==> config.mk <==
export PLATFORM = asap7
export DESIGN_NAME = fifo_rd_stream_adapter_flat
export DESIGN_NICKNAME = d
export VERILOG_FILES = /design/src/rtl/fifo_rd_pkg.sv /design/src/rtl/fifo_rd_stream_adapter_if.sv /design/src/rtl/fifo_rd_skid_buf.sv /design/src/rtl/fifo_rd_stream_adapter.sv /design/src/flat_wrapper.sv
export SDC_FILE = /design/constraint.sdc
export NUM_CORES = 1
export LEC_CHECK = 0
export BUFFER_PORTS_ARGS = -buffer_cell BUFx2_ASAP7_75t_R
export CAP_MARGIN = 30
export CORE_MARGIN = 1.2
export CORE_UTILIZATION = 54
export CORNER = BC
export CTS_CLUSTER_SIZE = 10
export DETAILED_ROUTE_END_ITERATION = 8
export GPL_ROUTABILITY_DRIVEN = 0
export HOLD_SLACK_MARGIN = 6.0
export PLACE_DENSITY = 0.87
export SYNTH_ARGS = -nofsm -noshare
export SYNTH_HDL_FRONTEND = slang
export SYNTH_HIERARCHICAL = 1
export SYNTH_MINIMUM_KEEP_SIZE = 0
export SYNTH_SLANG_ARGS = --single-unit
==> constraint.sdc <==
# times in ps, capacitances in fF
create_clock -name rd_clk -period 210 [get_ports rd_clk]
set_input_delay 31.5 -clock rd_clk [delete_from_list [all_inputs] [get_ports rd_clk]]
set_output_delay 31.5 -clock rd_clk [all_outputs]
set_load 0.5 [all_outputs]
==> src/rtl/fifo_rd_pkg.sv <==
// Shared types and limits for the FIFO read-side stream adapter.
package fifo_rd_pkg;

    localparam int DATA_WIDTH_MAX = 1152;
    localparam int BUF_DEPTH_MIN  = 2;
    localparam int BUF_DEPTH_MAX  = 4;
    localparam int LVL_WIDTH_DEF  = 3;

    typedef logic [LVL_WIDTH_DEF-1:0] lvl_t;
    typedef logic [1:0]               ptr_t;

    // Advance a circular-buffer pointer, wrapping depth-1 -> 0.
    function automatic ptr_t ptr_inc(input ptr_t p, input int depth);
        return (int'(p) == depth - 1) ? ptr_t'(0) : ptr_t'(p + 2'd1);
    endfunction

endpackage

==> src/rtl/fifo_rd_stream_adapter_if.sv <==
// FIFO read port plus valid/ready stream for fifo_rd_stream_adapter.
// Optional FIFO_RD_WORD_CNT_EN adds the word_cnt signal.
interface fifo_rd_stream_adapter_if #(
    parameter int DATA_WIDTH = 32,
    parameter int LVL_WIDTH  = 3
);
    logic                  fifo_rd_en;
    logic [DATA_WIDTH-1:0] fifo_rd_data;
    logic                  fifo_rd_empty;
    logic [DATA_WIDTH-1:0] m_data;
    logic                  m_valid;
    logic                  m_ready;
    logic [LVL_WIDTH-1:0]  buf_level;
`ifdef FIFO_RD_WORD_CNT_EN
    logic [31:0]           word_cnt;

    modport master (
        output fifo_rd_en, input fifo_rd_data, input fifo_rd_empty,
        output m_data, output m_valid, input m_ready,
        output buf_level, output word_cnt
    );
    modport slave (
        input fifo_rd_en, output fifo_rd_data, output fifo_rd_empty,
        input m_data, input m_valid, output m_ready,
        input buf_level, input word_cnt
    );
`else
    modport master (
        output fifo_rd_en, input fifo_rd_data, input fifo_rd_empty,
        output m_data, output m_valid, input m_ready,
        output buf_level
    );
    modport slave (
        input fifo_rd_en, output fifo_rd_data, output fifo_rd_empty,
        input m_data, input m_valid, output m_ready,
        input buf_level
    );
`endif
endinterface

==> src/rtl/fifo_rd_skid_buf.sv <==
// Circular prefetch buffer: push at wr_ptr, pop at rd_ptr, level tracking, clr empties it.
module fifo_rd_skid_buf
    import fifo_rd_pkg::*;
#(
    parameter int DATA_WIDTH = 32,
    parameter int BUF_DEPTH  = 2,
    parameter int LVL_WIDTH  = 3
) (
    input  logic                  clk,
    input  logic                  srst,
    input  logic                  push,
    input  logic [DATA_WIDTH-1:0] push_data,
    input  logic                  pop,
    input  logic                  clr,
    output logic [DATA_WIDTH-1:0] head_data,
    output logic                  head_valid,
    output logic [LVL_WIDTH-1:0]  level
);

    // Sized to the largest legal depth so a 2-bit pointer indexes it exactly.
    logic [DATA_WIDTH-1:0] mem_q [BUF_DEPTH_MAX];
    ptr_t                  wr_ptr_q, wr_ptr_d;
    ptr_t                  rd_ptr_q, rd_ptr_d;
    logic [LVL_WIDTH-1:0]  level_q, level_d;

    // Next-state for pointers and level; clr wins over push/pop.
    always_comb begin
        wr_ptr_d = wr_ptr_q;
        rd_ptr_d = rd_ptr_q;
        level_d  = level_q;
        if (clr) begin
            wr_ptr_d = '0;
            rd_ptr_d = '0;
            level_d  = '0;
        end else begin
            if (push) wr_ptr_d = ptr_inc(wr_ptr_q, BUF_DEPTH);
            if (pop)  rd_ptr_d = ptr_inc(rd_ptr_q, BUF_DEPTH);
            case ({push, pop})
                2'b10:   level_d = level_q + LVL_WIDTH'(1);
                2'b01:   level_d = level_q - LVL_WIDTH'(1);
                default: level_d = level_q;
            endcase
        end
    end

    // Pointer and level registers.
    always_ff @(posedge clk) begin
        if (srst) begin
            wr_ptr_q <= '0;
            rd_ptr_q <= '0;
            level_q  <= '0;
        end else begin
            wr_ptr_q <= wr_ptr_d;
            rd_ptr_q <= rd_ptr_d;
            level_q  <= level_d;
        end
    end

    // Data storage; a word arriving during a clear is dropped.
    always_ff @(posedge clk) begin
        if (push && !clr && !srst) mem_q[wr_ptr_q] <= push_data;
    end

    // Head of buffer, forced to zero while empty so reset/flush show m_data=0.
    always_comb begin
        head_data = '0;
        if (level_q != '0) head_data = mem_q[rd_ptr_q];
    end

    assign head_valid = (level_q != '0);
    assign level      = level_q;

endmodule

==> src/rtl/fifo_rd_stream_adapter.sv <==
// Read-side drain engine: issues FIFO reads against rd_empty, absorbs the 1-cycle RAM
// latency and presents a bubble-free valid/ready stream.
// Optional FIFO_RD_WORD_CNT_EN adds a 32-bit popped-word counter on bus.word_cnt.
module fifo_rd_stream_adapter
    import fifo_rd_pkg::*;
#(
    parameter int DATA_WIDTH = 32,
    parameter int BUF_DEPTH  = 2,
    parameter int LVL_WIDTH  = 3
) (
    input  logic                     rd_clk,
    input  logic                     rd_rst,
    input  logic                     flush,
    fifo_rd_stream_adapter_if.master bus
);

    if (DATA_WIDTH < 1 || DATA_WIDTH > DATA_WIDTH_MAX) begin : g_bad_width
        $error("DATA_WIDTH out of range");
    end
    if (BUF_DEPTH < BUF_DEPTH_MIN || BUF_DEPTH > BUF_DEPTH_MAX) begin : g_bad_depth
        $error("BUF_DEPTH out of range");
    end
    if ((1 << LVL_WIDTH) <= BUF_DEPTH) begin : g_bad_lvl
        $error("LVL_WIDTH too narrow for BUF_DEPTH");
    end

    logic                  pend_q, pend_d;
    logic                  pop, issue, push;
    logic [LVL_WIDTH:0]    occ;
    logic [DATA_WIDTH-1:0] head_data;
    logic                  head_valid;
    logic [LVL_WIDTH-1:0]  level;

    // Occupancy after this cycle counts the word in flight, so a new read never overflows.
    assign pop   = head_valid & bus.m_ready;
    assign occ   = {1'b0, level} + {{LVL_WIDTH{1'b0}}, pend_q} - {{LVL_WIDTH{1'b0}}, pop};
    assign issue = !bus.fifo_rd_empty && !flush && (occ < (LVL_WIDTH+1)'(BUF_DEPTH));
    assign push  = pend_q && !flush;

    // A read issued this cycle delivers its word next cycle.
    always_comb begin
        pend_d = issue;
    end

    // In-flight flag register.
    always_ff @(posedge rd_clk) begin
        if (rd_rst) pend_q <= 1'b0;
        else        pend_q <= pend_d;
    end

    fifo_rd_skid_buf #(
        .DATA_WIDTH (DATA_WIDTH),
        .BUF_DEPTH  (BUF_DEPTH),
        .LVL_WIDTH  (LVL_WIDTH)
    ) u_skid (
        .clk        (rd_clk),
        .srst       (rd_rst),
        .push       (push),
        .push_data  (bus.fifo_rd_data),
        .pop        (pop),
        .clr        (flush),
        .head_data  (head_data),
        .head_valid (head_valid),
        .level      (level)
    );

    assign bus.fifo_rd_en = issue;
    assign bus.m_data     = head_data;
    assign bus.m_valid    = head_valid;
    assign bus.buf_level  = level;

`ifdef FIFO_RD_WORD_CNT_EN
    logic [31:0] word_cnt_q, word_cnt_d;

    // Count accepted words; wraps naturally, cleared by flush.
    always_comb begin
        word_cnt_d = word_cnt_q;
        if (flush)    word_cnt_d = '0;
        else if (pop) word_cnt_d = word_cnt_q + 32'd1;
    end

    // Counter register.
    always_ff @(posedge rd_clk) begin
        if (rd_rst) word_cnt_q <= '0;
        else        word_cnt_q <= word_cnt_d;
    end

    assign bus.word_cnt = word_cnt_q;
`endif

endmodule
==> src/flat_wrapper.sv <==
// flat-port wrapper written by rule: the top's interface ports become plain ports
module fifo_rd_stream_adapter_flat import fifo_rd_pkg::*;
#(
    parameter int DATA_WIDTH = 32,
    parameter int BUF_DEPTH  = 2,
    parameter int LVL_WIDTH  = 3
)
  (rd_clk, rd_rst, flush, bus_fifo_rd_en, bus_fifo_rd_data, bus_fifo_rd_empty, bus_m_data, bus_m_valid, bus_m_ready, bus_buf_level);
  fifo_rd_stream_adapter_if #(.DATA_WIDTH(DATA_WIDTH), .LVL_WIDTH(LVL_WIDTH)) bus_i ();
  input  logic rd_clk;
  input  logic rd_rst;
  input  logic flush;
  output wire logic [$bits(bus_i.fifo_rd_en)-1:0] bus_fifo_rd_en;
  input wire logic [$bits(bus_i.fifo_rd_data)-1:0] bus_fifo_rd_data;
  input wire logic [$bits(bus_i.fifo_rd_empty)-1:0] bus_fifo_rd_empty;
  output wire logic [$bits(bus_i.m_data)-1:0] bus_m_data;
  output wire logic [$bits(bus_i.m_valid)-1:0] bus_m_valid;
  input wire logic [$bits(bus_i.m_ready)-1:0] bus_m_ready;
  output wire logic [$bits(bus_i.buf_level)-1:0] bus_buf_level;
  assign bus_fifo_rd_en = bus_i.fifo_rd_en;
  assign bus_i.fifo_rd_data = bus_fifo_rd_data;
  assign bus_i.fifo_rd_empty = bus_fifo_rd_empty;
  assign bus_m_data = bus_i.m_data;
  assign bus_m_valid = bus_i.m_valid;
  assign bus_i.m_ready = bus_m_ready;
  assign bus_buf_level = bus_i.buf_level;
  fifo_rd_stream_adapter #(.DATA_WIDTH(DATA_WIDTH), .BUF_DEPTH(BUF_DEPTH), .LVL_WIDTH(LVL_WIDTH)) u_core (.rd_clk(rd_clk), .rd_rst(rd_rst), .flush(flush), .bus(bus_i));
endmodule
==> Flow_metrics.wiki, run 1 <==
{| class="wikitable"
! Metric !! Value
|-
| Result of the run || finished with violations
|-
| Violations in the final reports || setup timing
|-
| Area of the core || 169 um2
|-
| Vias in the first global route || 6,009
|-
| Cell type with the highest aggregate area in the netlist || DFFHQNx1
|-
| Worst slack, placed || 13.5 ps
|-
| Arr. time, crit path || 222 ps
|-
| First DRT Iteration DRCs || 162
|-
| Total wirelength of the detailed-routed design || 1.75 mm
|-
| Average wire per standard cell || 1.80 um
|-
| Input/output buffers || 73
|-
| Clock tree buffer depth || 2
|-
| Kind of critical path || register to output pin
|-
| Number of filler cells placed in the layout || 800
|-
| Number of max-cap violations || 0
|-
| Row cnt || 48
|-
| Area used by sequential logic in the layout || 40.3 um2
|-
| Final ANT Viol Nets || 0
|-
| Static leakage || 81.8 nW
|-
| R2R Setup Slk || 27 ps
|-
| Area Growth Syn to Fin || 20.4%
|-
| Slew HR || 76.5%
|-
| Count of warnings emitted by yosys || 34
|-
| Ports || 74
|-
| Iteration count of the initial detailed-routing pass || 4
|-
| Sum of internal, switching and leakage power || 2.59 mW
|-
| Final hold violation count || 0
|-
| Cells taking the most area after synthesis || DFFHQNx1, NOR2x1, OA211x2, AO21x1, AO21x2
|-
| Setup slack after layout || -43.0 ps
|-
| HPWL Detailed || 996 um
|-
| Synthesis-stage register bit count || 138
|-
| Clock buffer count from CTS || 17
|-
| Hold WC Path Type || input port to register
|-
| Transition time at the pin with the least slew margin || 75.1 ps
|-
| Number of inserted diodes || 0
|-
| Max Clk Rate || 3.95 GHz
|-
| Maximum number of pins on one net before global-route repair || 44
|-
| Total gr overflow || 0
|-
| Sequential-to-total area share from yosys stat || 43.3%
|-
| Share of layout cells above drive strength 1 || 44.6%
|-
| Share of Yosys cell area claimed by the top area cell type || 43.3%
|-
| Slew Viols, Final || 0
|-
| Height of the die || 15.5 um
|-
| Setup repair after global routing missed its margin || yes
|-
| Count of nets after finishing || 899
|-
| Sink count of the clock tree || 138
|-
| Core occupancy in the finished layout || 66.1%
|-
| Sort of element at the end of the critical path || output pin
|-
| Ratio of routed vias to standard cells || 6.70
|-
| Clock transition at the registers of the reported paths || 13 ps
|-
| Die Span X || 15.5 um
|-
| Area of the die || 241 um2
|-
| Data required time at the worst endpoint || 179 ps
|-
| H-tree levels || 4
|-
| Cell count after synthesis || 720
|-
| Avg Inst Size Synth || 0.129 um2
|-
| Worst Hold Margin || 10.3 ps
|-
| Wire length of the first global-routing pass || 2.80 mm
|-
| Final routed DRC violation total || 0
|-
| Clock tree from TritonCTS || built
|-
| Total GRT Usage || 8.88%
|-
| Final worst path period need || 253 ps
|-
| Area used by multi-input combinational logic || 43.8 um2
|-
| Maximum vdd drop || 6.56 mV
|-
| Clock network latency to the later pin of the worst-skew pair || 61 ps
|-
| Number of different library cells in the post-synthesis netlist || 24
|-
| Share of synthesized registers carrying an async set or reset || 0%
|-
| Starting density of the core || 54.9%
|-
| Largest fanout of any net on the critical path || 16
|-
| Part of the cycle the worst path needs || 120%
|-
| Power per standard cell area || 23,100 mW/mm2
|-
| Via count || 6,507
|-
| Synth Cell Area || 93.0 um2
|-
| Net count of the mapped netlist || 757
|-
| Most frequently used flop master after synthesis || DFFHQNx1
|-
| Fin Clk Skew || 3.35 ps
|-
| CTS root buffer || BUFx4
|-
| Crit start category || register
|-
| Setup violations, final || 34
|}
## final cells by class
class	instances	share of cell area, %
multi-input combinational	453	39.1
tap	96	2.50
sequential	138	36.0
clock inverter	8	0.586
clock buffer	24	4.26
timing repair buffer	176	14.5
inverter	76	3.03
## what timing repair did
action	in CTS	in global routing
resized for setup	8	11
pin swaps	4	8
hold endpoints to repair	131	0
hold buffers	68	0
setup buffers	7	0
setup endpoints to repair	34	34
gates cloned	4	2
## sequential cells by signal, summed over array words and instances (netlist names), named ones only
name	cells
u_core/u_skid/wr_ptr_q	2
u_core/u_skid/mem_q	128
u_core/u_skid/rd_ptr_q	2
u_core/u_skid/level	3
u_core/pend_q	1
## where the power goes
part           switching [mW]  internal (mW)
sequential             0.0604           1.11
clock                   0.411          0.653
combinational           0.113          0.243
total                   0.584           2.00
## cells in the final DEF, fill, tap and decap left out, types with 3 or more instances in the layout
master,Yosys,final
AND3x1,3,3
AND4x2,2,4
AO21x1,74,74
BUFx6f,1,13
DFFHQNx1,138,137
OA211x2,66,66
INVx1,76,71
NAND2x1,65,65
BUFx3,15,21
OA21x2,40,40
INVx2,0,5
NOR2x1,130,130
BUFx24,0,4
INVx3,0,6
BUFx2,29,137
AO21x2,56,56
BUFx16f,0,4
BUFx10,0,16
## synth_stat cells (3+ instances only)
master and count:
OA21x2 40, OA211x2 66, BUFx3 15, NOR2x1 130, INVx1 76, BUFx2 29, NAND2x1 65, BUFx12f 8
AND4x1 3, AND3x1 3, AO21x1 74, DFFHQNx1 138, AO21x2 56
## routing by layer
| metal | GRT usage (%) | wire length (um) | up-vias | share of wire [%] |
|---|---|---|---|---|
| M1 | - | - | 2651 | - |
| M3 | 17.5 | 841 | 356 | 48 |
| M4 | 3.12 | 171 | 49 | 9.8 |
| M6 | 0 | 0 | 0 | 0 |
| M7 | 0 | 0 | - | 0 |
| M5 | 2.75 | 47 | 0 | 2.7 |
| M2 | 20.0 | 691 | 3451 | 39 |
## cell families after synthesis
kind of cell	count (synthesis)	share of synthesized area, %
flops	138	43.3
simple gates	214	20.8
buf+inv	129	9.67
xor+xnor	2	0.345
compound gates	237	25.9
## final timing paths
check,start,endpoint,cells past startpoint
worst max-delay path,register,bus_m_data[17],6
worst min-delay path,bus_fifo_rd_data[30],u_core/u_skid/mem_q[3][30]$_DFFE_PP_,4
worst max register to register,u_core/u_skid/level[0]$_SDFFE_PP0P_,u_core/pend_q$_SDFF_PP0_,8
worst min register to register,u_core/u_skid/rd_ptr_q[0]$_SDFFE_PP0P_,u_core/u_skid/rd_ptr_q[0]$_SDFFE_PP0P_,1
## per-stage QoR
stage / TNS [ps] / cell area [um2] / cells
4_1_cts: -1279 / 111 / 969
3_3_place_gp: 0 / 98.7 / 858
5_1_grt: -1544 / 112 / 971
6_report: -1301 / 112 / 971
3_5_place_dp: 0 / 98.7 / 858
2_1_floorplan: 0 / 93.1 / 720
## worst max-delay path, stage by stage (launching register included)
cell	delay, ps
DFFHQNx3	50
BUFx6f	20
BUFx24	21
NAND2x1	11
OA211x2	20
OA21x2	17
BUFx3	12
Power figures use the tool's default switching activity.
==> run 2, diff against run 1 <==
--- a/config.mk
+++ b/config.mk
@@ -5,16 +5,17 @@
 export SDC_FILE = /design/constraint.sdc
 export NUM_CORES = 1
 export LEC_CHECK = 0
+export ABC_AREA = 1
 export BUFFER_PORTS_ARGS = -buffer_cell BUFx2_ASAP7_75t_R
 export CAP_MARGIN = 30
 export CORE_MARGIN = 1.2
-export CORE_UTILIZATION = 54
+export CORE_UTILIZATION = 58
 export CORNER = BC
 export CTS_CLUSTER_SIZE = 10
 export DETAILED_ROUTE_END_ITERATION = 8
 export GPL_ROUTABILITY_DRIVEN = 0
 export HOLD_SLACK_MARGIN = 6.0
-export PLACE_DENSITY = 0.87
+export PLACE_DENSITY = 0.88
 export SYNTH_ARGS = -nofsm -noshare
 export SYNTH_HDL_FRONTEND = slang
 export SYNTH_HIERARCHICAL = 1
==> constraint.sdc (replaced) <==
# times in ps, capacitances in fF
create_clock -name rd_clk -period 270 [get_ports rd_clk]
set_input_delay 40.5 -clock rd_clk [delete_from_list [all_inputs] [get_ports rd_clk]]
set_output_delay 40.5 -clock rd_clk [all_outputs]
set_load 0.5 [all_outputs]
==> run 2 against run 1 <==
Effect of this change: the run now ends clean; power down 18%; critical endpoint is now bus_m_data[27]; flip-flop and latch count unchanged; first-iteration DRC count fell by 21%; largest power group unchanged; die area rose by 11%; cell area increased by 15%; wire length grew 28%; largest cell class unchanged.
==> Flow_metrics.wiki, run 2 <==
{| class="wikitable"
! Metric !! Value
|-
| HPWL Detailed || 1.42 mm
|-
| Number of filler cells placed in the layout || 884
|-
| Synth Cell Area || 113 um2
|-
| H-tree levels || 4
|-
| Max Clk Rate || 3.77 GHz
|-
| Data required time at the worst endpoint || 230 ps
|-
| Fin Clk Skew || 3.65 ps
|-
| Cell count after synthesis || 889
|-
| Arr. time, crit path || 224 ps
|-
| Share of synthesized registers carrying an async set or reset || 0%
|-
| Height of the die || 16.4 um
|-
| Sink count of the clock tree || 138
|-
| Setup violations, final || 0
|-
| Critical-path top delay cell || DFFHQNx1
|-
| Wire length of the first global-routing pass || 3.65 mm
|-
| Maximum vdd drop || 7.94 mV
|-
| Share of layout cells above drive strength 1 || 38.9%
|-
| Clock buffer count from CTS || 17
|-
| Placement-stage cell area || 118 um2
|-
| Total GRT Usage || 10.5%
|-
| Via count || 7,999
|-
| Final routed DRC violation total || 0
|-
| Most frequently used flop master after synthesis || DFFHQNx1
|-
| Result of the run || completed
|-
| Iteration count of the initial detailed-routing pass || 3
|-
| Cell repeated most along the worst path || AO21x1
|-
| Synthesis-stage register bit count || 138
|-
| Non-Filler Cell Area, Final || 129 um2
|-
| Worst slack, placed || 47.8 ps
|-
| Slew HR || 74.9%
|-
| Total gr overflow || 0
|-
| Largest stage delay on the critical path || 45 ps
|-
| Area of the die || 269 um2
|-
| Area of the core || 192 um2
|-
| Clock tree buffer depth || 2
|-
| Ratio of routed vias to standard cells || 7.09
|-
| Most common library cell in the layout ignoring fill and taps || BUFx2
|-
| Register with the most flip-flops || u_core/u_skid/mem_q
|-
| Part of the cycle the worst path needs || 98.1%
|-
| Input/output buffers || 73
|-
| Sort of element at the end of the critical path || output pin
|-
| Maximum number of pins on one net before global-route repair || 65
|-
| Final hold violation count || 0
|-
| Commonest cells after routing, fill and taps aside || BUFx2, DFFHQNx1, INVx1
|-
| Sequential-to-total area share from yosys stat || 35.5%
|-
| Crit start category || register
|-
| Clock tree from TritonCTS || built
|-
| Static leakage || 83.3 nW
|-
| Avg Inst Size Synth || 0.128 um2
|-
| Cells taking the most area after synthesis || DFFHQNx1, NOR2x2, NAND2x1, AO21x1, OAI21x1
|-
| Area Growth Syn to Fin || 13.9%
|-
| Cell Chain, Critical Path || BUFx6f, AO21x1, AO21x1, AOI21x1, BUFx2
|-
| Hold path startpoint || bus_fifo_rd_data[6]
|-
| CTS root buffer || BUFx4
|-
| Net count of the mapped netlist || 926
|-
| Vias in the first global route || 7,620
|-
| Number of max-cap violations || 0
|-
| Row cnt || 51
|-
| Cell type with the highest aggregate area in the netlist || DFFHQNx1
|-
| Sum of internal, switching and leakage power || 2.12 mW
|-
| Count of nets after finishing || 1,052
|-
| Starting density of the core || 59.1%
|-
| Clock transition at the registers of the reported paths || 12 ps
|-
| Share of Yosys cell area claimed by the top area cell type || 35.5%
|-
| Setup slack after layout || 5.01 ps
|-
| Transition time at the pin with the least slew margin || 80.5 ps
|-
| Kind of cell with the highest combined delay on the critical path || compound AO/OA/AOI/OAI gates
|-
| Origin of the critical flop-to-flop path || u_core/pend_q$_SDFF_PP0_
|-
| Most common library cells after synthesis || DFFHQNx1, INVx1, NAND2x1
|-
| Slew Viols, Final || 0
|-
| Power per standard cell area || 16,400 mW/mm2
|-
| Count of warnings emitted by yosys || 34
|-
| Total negative slack for setup checks || 0 ps
|-
| Final ANT Viol Nets || 0
|-
| Largest fanout of any net on the critical path || 64
|-
| Count leader, synth || DFFHQNx1
|-
| Hold WC Path Type || input port to register
|-
| Number of inserted diodes || 0
|-
| Ports || 74
|-
| Die Span X || 16.4 um
|-
| Average wire per standard cell || 1.99 um
|-
| Max FFs per register || 128
|-
| Core occupancy in the finished layout || 67.3%
|-
| First DRT Iteration DRCs || 128
|-
| Kind of critical path || register to output pin
|-
| Final worst path period need || 265 ps
|-
| Buf/Inv on CP || 2
|-
| Total wirelength of the detailed-routed design || 2.24 mm
|-
| Clock network latency to the later pin of the worst-skew pair || 62 ps
|-
| Number of different library cells in the post-synthesis netlist || 25
|}
-- run 2: path summary, 6_finish.rpt --
check	end	depth (start not counted)	slack, ps
max	bus_m_data[27]	5	5
min	u_core/u_skid/mem_q[0][6]$_DFFE_PP_	4	8
max reg2reg	u_core/u_skid/mem_q[1][0]$_DFFE_PP_	6	53
min reg2reg	register	2	42
-- run 2: metal layers --
metal  track usage [%]  up-vias  wire length, um  part of all wire [%]
M3                22.3      478             1180                    52
M5                2.45        0               44                   2.0
M6                   0        0                0                     0
M7                   0        -                0                     0
M2                23.1     4328              781                    35
M1                   -     3139                -                     -
M4                2.88       54              240                    11
-- run 2: per-stage QoR --
stage               instances  hold WS, ps
floorplan                 889         37.8
detailed placement       1024         42.1
CTS                      1124         6.01
global placement         1024         42.0
global route             1129         6.14
finish                   1129         7.79
-- run 2: cell families after synthesis --
family / count (synthesis) / share of synthesized area (%)
DFF: 138 / 35.5
and+or+nand+nor: 297 / 29.6
buffers and inverters: 187 / 10.7
AOI/OAI and AO/OA: 265 / 23.9
xor gates and xnor gates: 2 / 0.296
-- run 2: worst register-to-register path: stages, from the launching register on --
cell,delay (ps)
DFFHQNx1,48
NOR2x1,33
NAND2x2,26
OR2x2,40
BUFx6f,26
NOR2x1,26
NOR2x1,9
-- run 2: layout make-up --
type	instances	area, um2	area share [%]
flip-flops and latches	138	40.3	31.2
repair buffers	177	13.9	10.8
well taps	102	2.97	2.30
multi-input cells	564	61.1	47.3
clock inverters	7	0.569	0.440
clock buffers	24	5.10	3.95
inverters	117	5.25	4.06
-- run 2: power by group --
group,switching [mW],internal (mW),total [mW]
Combinational,0.163,0.186,0.349
Clock,0.327,0.543,0.870
Sequential,0.0335,0.873,0.906
Total,0.524,1.60,2.12
-- run 2: repair_timing --
item,CTS,global route
hold buffers,67,3
hold endpoints to repair,65,3
gates resized for setup,6,4
setup buffers,2,2
endpoints found under the setup margin,33,33
pin swaps,0,1
